===== src/rtl/cic_stream_arbiter.sv =====
// rtl/cic_stream_arbiter.sv - round-robin merge of NCH decimator streams into one registered port
//
// Purpose: picks one of NCH enabled, valid upstream sample streams per cycle
// in round-robin order and registers it onto a single downstream port.
// The output register also acts as a one-deep skid stage.
//
// Ports:
//   in_clock    system clock, rising edge
//   in_reset_n  asynchronous active-low reset
//   cfg_enable  [NCH]       per-channel arbitration enable
//   in_valid    [NCH]       per-channel sample valid
//   in_ready    [NCH]       per-channel accept, at most one bit set
//   in_data     [NCH*DW]    flattened samples, channel i at [i*DW +: DW]
//   out_valid   registered sample valid
//   out_ready   downstream accept
//   out_data    [DW]        registered sample
//   out_chan    [ChWidth]   channel that sourced out_data
module cic_stream_arbiter #(
  parameter int  NCH        = 4,
  parameter int  DATA_WIDTH = 24,
  localparam int ChWidth    = (NCH == 1) ? 1 : $clog2(NCH)
) (
  input  logic                      in_clock,
  input  logic                      in_reset_n,
  input  logic [NCH-1:0]            cfg_enable,
  input  logic [NCH-1:0]            in_valid,
  output logic [NCH-1:0]            in_ready,
  input  logic [NCH*DATA_WIDTH-1:0] in_data,
  output logic                      out_valid,
  input  logic                      out_ready,
  output logic [DATA_WIDTH-1:0]     out_data,
  output logic [ChWidth-1:0]        out_chan
);

  if (NCH < 1 || DATA_WIDTH < 1) begin : g_param_check
    $error("cic_stream_arbiter: NCH and DATA_WIDTH must both be at least 1");
  end

  logic                  load;
  logic [NCH-1:0]        req;
  logic                  gnt_found;
  logic [ChWidth-1:0]    gnt_idx;
  logic [DATA_WIDTH-1:0] gnt_data;
  logic [ChWidth-1:0]    rr_ptr;
  logic [ChWidth-1:0]    rr_next;

  // Output register can take a new sample when empty or being drained.
  assign load = !out_valid || out_ready;
  assign req  = in_valid & cfg_enable;

  // Search upward from rr_ptr; the explicit subtract keeps the wrap correct
  // when NCH is not a power of two.
  always_comb begin
    int idx;
    idx       = 0;
    gnt_found = 1'b0;
    gnt_idx   = '0;
    for (int k = 0; k < NCH; k++) begin
      idx = int'(rr_ptr) + k;
      if (idx >= NCH) idx = idx - NCH;
      if (!gnt_found && req[ChWidth'(idx)]) begin
        gnt_found = 1'b1;
        gnt_idx   = ChWidth'(idx);
      end
    end
  end

  always_comb begin
    gnt_data = '0;
    for (int i = 0; i < NCH; i++) begin
      if (gnt_idx == ChWidth'(i)) gnt_data = in_data[i*DATA_WIDTH +: DATA_WIDTH];
    end
  end

  assign rr_next = (gnt_idx == ChWidth'(NCH - 1)) ? '0 : gnt_idx + ChWidth'(1);

  // Gated by reset so no upstream handshake completes while the register
  // is being cleared.
  assign in_ready = (in_reset_n && load && gnt_found) ? (NCH'(1) << gnt_idx) : '0;

  always_ff @(posedge in_clock or negedge in_reset_n) begin
    if (!in_reset_n) begin
      out_valid <= 1'b0;
      out_data  <= '0;
      out_chan  <= '0;
      rr_ptr    <= '0;
    end else if (load) begin
      if (gnt_found) begin
        out_valid <= 1'b1;
        out_data  <= gnt_data;
        out_chan  <= gnt_idx;
        rr_ptr    <= rr_next;
      end else begin
        out_valid <= 1'b0;
      end
    end
  end

endmodule


===== config.mk =====
export PLATFORM = ihp-sg13g2
export DESIGN_NAME = cic_stream_arbiter
export DESIGN_NICKNAME = d
export VERILOG_FILES = /design/src/rtl/cic_stream_arbiter.sv
export SDC_FILE = /design/constraint.sdc
export NUM_CORES = 1
export LEC_CHECK = 0
export BUFFER_PORTS_ARGS = -buffer_cell sg13g2_buf_2
export CORE_UTILIZATION = 45
export CTS_CLUSTER_DIAMETER = 120
export DETAILED_ROUTE_END_ITERATION = 12
export GPL_TIMING_DRIVEN = 0
export PLACE_DENSITY_LB_ADDON = 0.3
export SYNTH_ARGS = -nofsm -noshare
export SYNTH_HDL_FRONTEND = slang
export SYNTH_SLANG_ARGS = --single-unit

===== constraint.sdc =====
create_clock -name in_clock -period 3.62 [get_ports in_clock]
set_input_delay 0.362 -clock in_clock [delete_from_list [all_inputs] [get_ports in_clock]]
set_output_delay 0.362 -clock in_clock [all_outputs]
set_load 0.005 [all_outputs]

## After elaboration in Yosys (flattened, before gate mapping)

Index checks and enable logic that the tools add are counted.

| cells by class | value |
|---|---|
| $add $sub $neg | 8 |
| $lt $le $gt $ge | 8 |
| equal/unequal tests | 3 |
| shift-type cells | 1 |
| muxes and demuxes | 31 |
| bitwise gates (word level) | 1 |
| reductions and logical operators | 12 |

Operators with widths:

| kind | number |
|---|---|
| $mux 24 | 4 |
| $mux 2 | 9 |
| $lt 2x4->1 const B | 4 |
| $mux 1 | 13 |
| $ge 3x3->1 const B | 3 |
| $bmux 1 s2 | 4 |
| $sub 2x1->2 const B | 4 |
| $add 2x2->3 const B | 2 |
| $logic_and 1x1->1 | 5 |
| $and 4x4->4 | 1 |
| $eq 2x2->1 const B | 2 |
| $logic_not 1->1 | 4 |
| $mux 4 | 1 |
| $shl 1x2->4 const A | 1 |
| $add 2x1->3 const B | 1 |
| $ge 2x3->1 const B | 1 |
| $add 2x1->2 const B | 1 |
| $eq 2x1->1 const B | 1 |
| $logic_not 2->1 | 1 |
| $reduce_and 2->1 | 1 |
| $logic_or 1x1->1 | 1 |

| storage, ports and cells | value |
|---|---|
| flip-flop bits (word level) | 29 |
| bits of input ports | 107 |
| output and inout bits | 31 |
| word-level logic and storage cells | 68 |

## Longest topological paths before layout

Gate-level depths: netlist (run 1).

| depth | value |
|---|---|
| depth after elaboration | 20 |
| mapped depth | 9 |
| mapped depth without buffers | 6 |

## Worst setup path before layout (run 1)

No wires, ideal clock.

| path | value |
|---|---|
| kind | input-to-output |
| start point | input port cfg_enable[2] |
| end point | output port in_ready[3] |
| arrival time | 1.129 ns |
| data required time | 3.258 ns |
| slack | 2.129 ns |
| stages on the path | 7 |
| buffers on the path | 3 |
| path through | and2_1 > nand3_1 > a21o_1 > buf_2 > buf_2 > buf_2 > nor3_1 |

| between the ends | value |
|---|---|
| cells in the longest elaborated chain, start to end | 16 |
| elaborated cells on any way between the ends | 30 |
| those cells by class | shift (1); mux (21); bitwise (1); reduce/logical (7) |

RTL lines:

| item | line | source |
|---|---|---|
| start, declared | 25 | `input logic [NCH-1:0] cfg_enable,` |
| $and 4x4->4 * | 49 | `assign req = in_valid & cfg_enable;` |
| $bmux 1 s2 | 61 | `if (!gnt_found && req[ChWidth'(idx)]) begin` |
| $mux 1 (not written as such) (2 in a row) | 61 |  |
| $mux 1 | 61 |  |
| $logic_not 1->1 | 61 |  |
| $logic_and 1x1->1 | 61 |  |
| $mux 1 | 61 |  |
| $logic_not 1->1 | 61 |  |
| $logic_and 1x1->1 | 61 |  |
| $mux 1 | 61 |  |
| $logic_not 1->1 | 61 |  |
| $logic_and 1x1->1 | 61 |  |
| $mux 2 or $mux 1 (tied branches) | 61 |  |
| $shl 1x2->4 or $logic_and 1x1->1 (tied branches) | 79 | `assign in_ready = (in_reset_n && load && gnt_found) ? (NCH'(1) << gnt_idx) : '0;` |
| $mux 4 * | 79 |  |
| end, declared | 27 | `output logic [NCH-1:0] in_ready,` |

Mark *: on every way between the ends. The rest lies on a longest branch, timed or not. The select of a mux whose other input is x is not followed.

## Worst setup path after layout (run 1)

| path | value |
|---|---|
| start point | register rr_ptr[1] |
| end point | output port in_ready[3] |

| between the ends | value |
|---|---|
| cells in the longest elaborated chain, start to end | 17 |
| elaborated cells on any way between the ends | 44 |
| those cells by class | add/sub (7); order compare (4); shift (1); mux (25); reduce/logical (7) |

RTL lines:

| item | line | source |
|---|---|---|
| start, declared | 44 | `logic [ChWidth-1:0] rr_ptr;` |
| start signal, assigned | 92 | `rr_ptr <= rr_next;` |
| parallel branches: the longest is 16 deep, another holds $add 2x1->3 | -- |  |
| $mux 4 * | 79 |  |

Mark *: on every way between the ends. The select of a mux whose other input is x is not followed.

==> results.md, run 1 <==
- Outcome: finished, final reports clean
- Antenna violations before repair: 0
- Synth top area cells: dfrbpq_1, mux4_1, mux2_1
- Min Hold Slack: 286 ps
- Ys Warns: 1
- Clk buf depth: 2
- Finished Layout Cells: 341
- Post-CTS resize count: 0
- All-Layer GR Usage: 9.12%
- Pre-CTS setup slack: 1440 ps
- Largest net degree at the start of global routing: 9
- Tap Cells: 0
- I/O Buffers: 137
- Startpoint Class: register
- Worst-path fanout max: 8
- Max-fanout violation count: 0
- RePlAce Congestion: 0.534
- IO Pins: 138
- Tmin final: 2390 ps
- Ant. Diodes: 0
- Later-pin clock latency in the skew report: 230 ps
- Post-CTS setup buffers: 0
- Hold-fix buffers, CTS: 0
- Synth area leader: dfrbpq_1
- DP Wirelength: 8650 um
- Clk slew on worst S/H paths: 40 ps
- Hold Crit Class: register to register
- DR iter-0 viols: 97
- Via count: 1916
- CTS Buf Count: 9
- Gr ovfl total: 0
- Placed insts: 329
- Endpoints failing hold: 0
- Top sig layer: Metal4
- First-pass GRT wire length: 14600 um
- Final setup violation count: 0
- RSZ-0062 raised after global routing: false
- Tcrit/Tclk final: 66.1%
- P&R area growth vs syn: 44.4%
- Vias in the first global route: 2125
- Achievable Freq: 0.418 GHz
- Synth Net Count: 282
- Fin nets: 447
- Synthesized area per cell: 19.5 um^2
- Length of the first detailed-routing pass in iterations: 4
- Max-cap viol count: 0
- Slew margin rel.: 87.0%
- Core ar.: 7190 um^2
- WL final: 10100 um
- Starting Density: 47.4%
- Cell Pwr Density: 215 nW/um^2
- WP data arrival: 2030 ps
- Data required time at the worst endpoint: 3260 ps
- Max VDD drop: 1.36 mV
- Mapped Area: 3410 um^2
- Via/cell ratio: 5.62
- Post-Syn Instances: 175
- Die area: 14900 um^2
- WL/cell: 29.6 um
- Leak Pwr: 177 nW
- WS Path Type: register to output pin
- Routed wl Metal4: 124 um
- Metal2 wire length: 5790 um
- Count of pins over their slew limit: 0
- Setup crit end kind: output pin
- Drt drc: 0
- CTS tree: built
- Slew @ Worst Pin: 327 ps
- Max Clock Skew: 7.65 ps
- Synth top area share: 41.7%
- Netlist cell types: 26
- Share of layout cells above drive strength 1: 45.7%
- Die W: 122 um
- Die Span Y: 122 um
- Fin worst setup slack: 1230 ps
- ANT nets after route: 0
- #FFs+latches synth: 29
- Root Driver: buf_4
- Metal3 routed WL: 4190 um
- Part of the Yosys area used for sequential elements: 41.7%
- Num Clock Sinks: 29
- H-tree depth: 3
- Row Count: 22
- Setup TNS: 0 ps
layout make-up:
cell class	count	area, um^2
flip-flops and latches	29	1420
fillers	361	2270
clock inverters	3	16.3
multi-input cells	117	1710
plain buffers	14	185
inverters	15	94.3
clock buffers	9	131
repair buffers	154	1370
sequential cells by signal, indices dropped and copies added, names as in the netlist:
name / count
out_chan: 2
out_data: 24
out_valid: 1
rr_ptr: 2
kinds of logic after synthesis:
logic type,share of synthesized area [%]
buf+inv,8.21
mux,26.2
simple gates,9.54
compound gates,14.3
flops,41.7
synth_stat cells (all sizes together):
| cell type | n |
|---|---|
| nand3b | 1 |
| inv | 15 |
| mux4 | 12 |
| a21oi | 7 |
| a21o | 2 |
| nor2b | 4 |
| buf | 14 |
| and3 | 1 |
| mux2 | 24 |
| nor3 | 4 |
| o21ai | 7 |
| a221oi | 13 |
| nand2 | 20 |
| a22oi | 13 |
| dfrbpq | 29 |
| nand3 | 2 |
| nand2b | 2 |
| and2 | 3 |
| nor2 | 2 |
worst max-delay path, stage by stage, from the launching register on:
cell and delay, ps:
dfrbpq_1 190, buf_8 70, buf_1 140, nand3b_1 120, o21ai_1 50, a221oi_1 200
buf_8 120, buf_1 270, inv_8 80, buf_16 90, buf_1 200, nor3_1 150
buf_2 120
metal layers:
layer   vias up  track usage, %
Metal4        0               0
Metal1     1022               -
Metal5        -               0
Metal2      868            24.3
Metal3       26            13.5
placed cells by master, fill, tap and decap left out, drive strengths merged:
master,Yosys,final
inv,15,18
a21oi,7,7
nand3b,1,1
nor2b,4,4
dfrbpq,29,29
mux2,24,24
nand2,20,20
nand3,2,2
and2,3,3
a22oi,13,13
nand2b,2,2
nor3,4,4
a221oi,13,13
buf,14,177
o21ai,7,7
mux4,12,12
a21o,2,2
and3,1,1
nor2,2,2
power breakdown:
part | switching (W) | internal, W
sequential | 0.0000279 | 0.000536
clock | 0.0000793 | 0.0000931
combinational | 0.000132 | 0.000191
worst paths after layout:
check                      cells after the start            to         from  slack, ps
setup / recovery                              12   in_ready[3]    rr_ptr[1]       1230
min in group asynchronous                      3  out_data[20]   in_reset_n        630
hold / removal                                 2   out_chan[1]  out_chan[1]        290
hold reg to reg                                2   out_chan[1]  out_chan[1]        290
setup reg to reg                              12   out_data[9]    rr_ptr[1]       1600
max in group asynchronous                      3   out_chan[1]   in_reset_n       2890
per-stage QoR:
stage               area [um^2]  utilization, %  power [W]
floorplan                  3410               -   0.000739
global placement           4650            64.7   0.000874
detailed placement         4770            66.4   0.000893
CTS                        4920            68.5    0.00107
global route               4920            68.5    0.00111
finish                     4920            68.5    0.00106
No activity file was read; power rests on OpenSTA's default activity.
==> run 2: changes to the inputs <==
ABC_AREA = 1   (was unset)
clock period = 2.4 ns   (was 3.62 ns; I/O delays follow)
==> results.md, run 2 <==
- Outcome: finished, final reports clean
- ANT nets after route: 0
- WP data arrival: 2000 ps
- Slew @ Worst Pin: 253 ps
- I/O Buffers: 137
- Mapped Area: 4120 um^2
- Fin nets: 625
- Synth top area cells: dfrbpq_1, nand3_1, nor2b_1
- Crit path from: rr_ptr[0]
- Tcrit/Tclk final: 93.4%
- Synth area leader: dfrbpq_1
- Vias in the first global route: 2897
- Achievable Freq: 0.446 GHz
- Commonest cells post-synth: nand3_1, nand2_1, nor2b_1
- Post-Syn Instances: 341
- RR Startpoint: rr_ptr[0]
- Via/cell ratio: 5.60
- Num Clock Sinks: 29
- XOR/XNOR Fraction of Synth Area: 0.352%
- IO Pins: 138
- Routed wl Metal4: 515 um
- Row Count: 24
- WS Path Type: register to output pin
- RSZ-0062 raised after global routing: false
- Tmin final: 2240 ps
- Synth top area share: 34.5%
- H-tree depth: 3
- Worst-path fanout max: 8
- WL final: 13100 um
- Tap Cells: 0
- CTS tree: built
- Ant. Diodes: 0
- Endpoints failing hold: 0
- Gr ovfl total: 0
- Placed insts: 505
- First-pass GRT wire length: 19800 um
- Max Clock Skew: 5.69 ps
- Slew margin rel.: 89.9%
- Metal3 routed WL: 5890 um
- Die Span Y: 131 um
- Post-synthesis compound-gate area fraction: 4.80%
- Share of layout cells above drive strength 1: 33.7%
- Via count: 2904
- Starting Density: 47.8%
- Register with the most flip-flops: out_data
- Final setup violation count: 0
- Main flop type after synthesis: dfrbpq_1
- Synth Net Count: 448
- #FFs+latches synth: 29
- CTS Buf Count: 9
- RePlAce Congestion: 0.599
- Hold Path Depth: 2
- Hold Crit Class: input pin to register
- Worst Reg-to-Reg Cells: 18
- Netlist cell types: 23
- Metal2 wire length: 6700 um
- Max-cap viol count: 0
- Root Driver: buf_4
- Top sig layer: Metal4
- Antenna violations before repair: 0
- Length of the first detailed-routing pass in iterations: 4
- Die W: 131 um
- Data required time at the worst endpoint: 2160 ps
- Clk slew on worst S/H paths: 40 ps
- Ys Warns: 1
- Largest register FFs: 24
- Largest net degree at the start of global routing: 9
- Core ar.: 8620 um^2
- Finished Layout Cells: 519
- Startpoint Class: register
- Count leader, synth: nand3_1
- Setup crit end kind: output pin
- Count of pins over their slew limit: 0
- Simple-Gate Fraction of Synth Area: 53.4%
- Combinational family with the most area after synthesis: simple AND/OR/NAND/NOR gates
- Part of the Yosys area used for sequential elements: 34.5%
- Die area: 17100 um^2
- Later-pin clock latency in the skew report: 220 ps
- Drt drc: 0
- Synthesized area per cell: 12.1 um^2
- Largest registers: out_data (24), out_chan (2), rr_ptr (2)
- Filler cells: 493
- Hold Crit Start: out_ready
- WL/cell: 25.3 um
- Clk buf depth: 2
- P&R area growth vs syn: 39.6%
- All-Layer GR Usage: 10.4%
- R2R Setup Slk: 300 ps
- Commonest non-fill, non-tap cell in the layout: buf_2
- Mux share of post-synthesis cell area: 0%
- Max-fanout violation count: 0
- DP Wirelength: 11200 um
- Most frequent cells in the layout: buf_2, nand3_1, nand2_1, nor2b_1, nor2_1
- DR iter-0 viols: 239
==> run 2: cell types whose count changed in the layout (fill, tap and decap cells not counted), moves of 4 or more <==
cell / change
a221oi_1: -13
a22oi_1: -13
buf_1: +11
buf_2: +5
buf_4: +5
inv_1: -5
mux2_1: -24
mux4_1: -12
nand2_1: +37
nand2_2: +4
nand2b_1: +11
nand3_1: +84
nor2_1: +40
nor2b_1: +46
==> run 2: cells by family after synthesis <==
kind of cell,after synthesis
xor+xnor,1
buf+inv,32
compound gates,19
simple gates,260
flops,29
==> run 2: layout make-up <==
cell class / count / area [um^2] / share of cell area [%]
clock buffer: 9 / 131 / 2.27
multi-input combinational: 280 / 2410 / 42.0
inverter: 10 / 67.1 / 1.17
timing repair buffer: 166 / 1480 / 25.8
clock inverter: 3 / 16.3 / 0.284
buffer: 22 / 221 / 3.85
sequential: 29 / 1420 / 24.7
==> run 2: metrics by stage <==
step / TNS [ps] / util, % / area [um^2] / setup WS, ps / hold slack, ps
floorplan: 0 / - / 4120 / 996 / 275
global placement: 0 / 62.2 / 5360 / 712 / 287
detailed placement: -78.1 / 64.5 / 5560 / -78.1 / 287
CTS: 0 / 66.4 / 5720 / 38.1 / 158
global route: 0 / 66.7 / 5750 / 2.20 / 168
finish: 0 / 66.7 / 5750 / 158 / 167
==> run 2: layer usage <==
| layer | track usage [%] | vias to the layer above |
|---|---|---|
| Metal2 | 26.8 | 1311 |
| Metal1 | - | 1503 |
| Metal5 | 0 | - |
| Metal4 | 0.164 | 0 |
| Metal3 | 16.1 | 90 |
==> run 2: final timing paths <==
kind / end
max in group asynchronous: out_data[12]
min: out_valid
min in group asynchronous: out_data[7]
min reg2reg: out_chan[0]
max: in_ready[3]
max reg2reg: out_data[17]
==> run 2: timing repair <==
item                                    4_1_cts  5_1_grt
endpoints found under the setup margin        2        3
setup buffers                                 1        1
gates resized for setup                       4        5
hold buffers                                  0        0
pin swaps                                     1        2
==> run 2: critical path, stage by stage, from the launching register on <==
cell and delay, ps:
dfrbpq_1 190, buf_8 80, buf_4 120, inv_8 30
buf_4 90, nand3_1 60, buf_1 80, nand3_1 110
nand2_2 70, nand2_1 80, nand3_1 60, nand2_2 70
buf_4 90, buf_4 100, nor2_2 100, buf_8 100
buf_4 120, inv_1 50, nor3_1 80, buf_2 110
Power of run 2 is not shown: default switching activity piles up to over one toggle a cycle in this logic, so the estimate is an artifact.
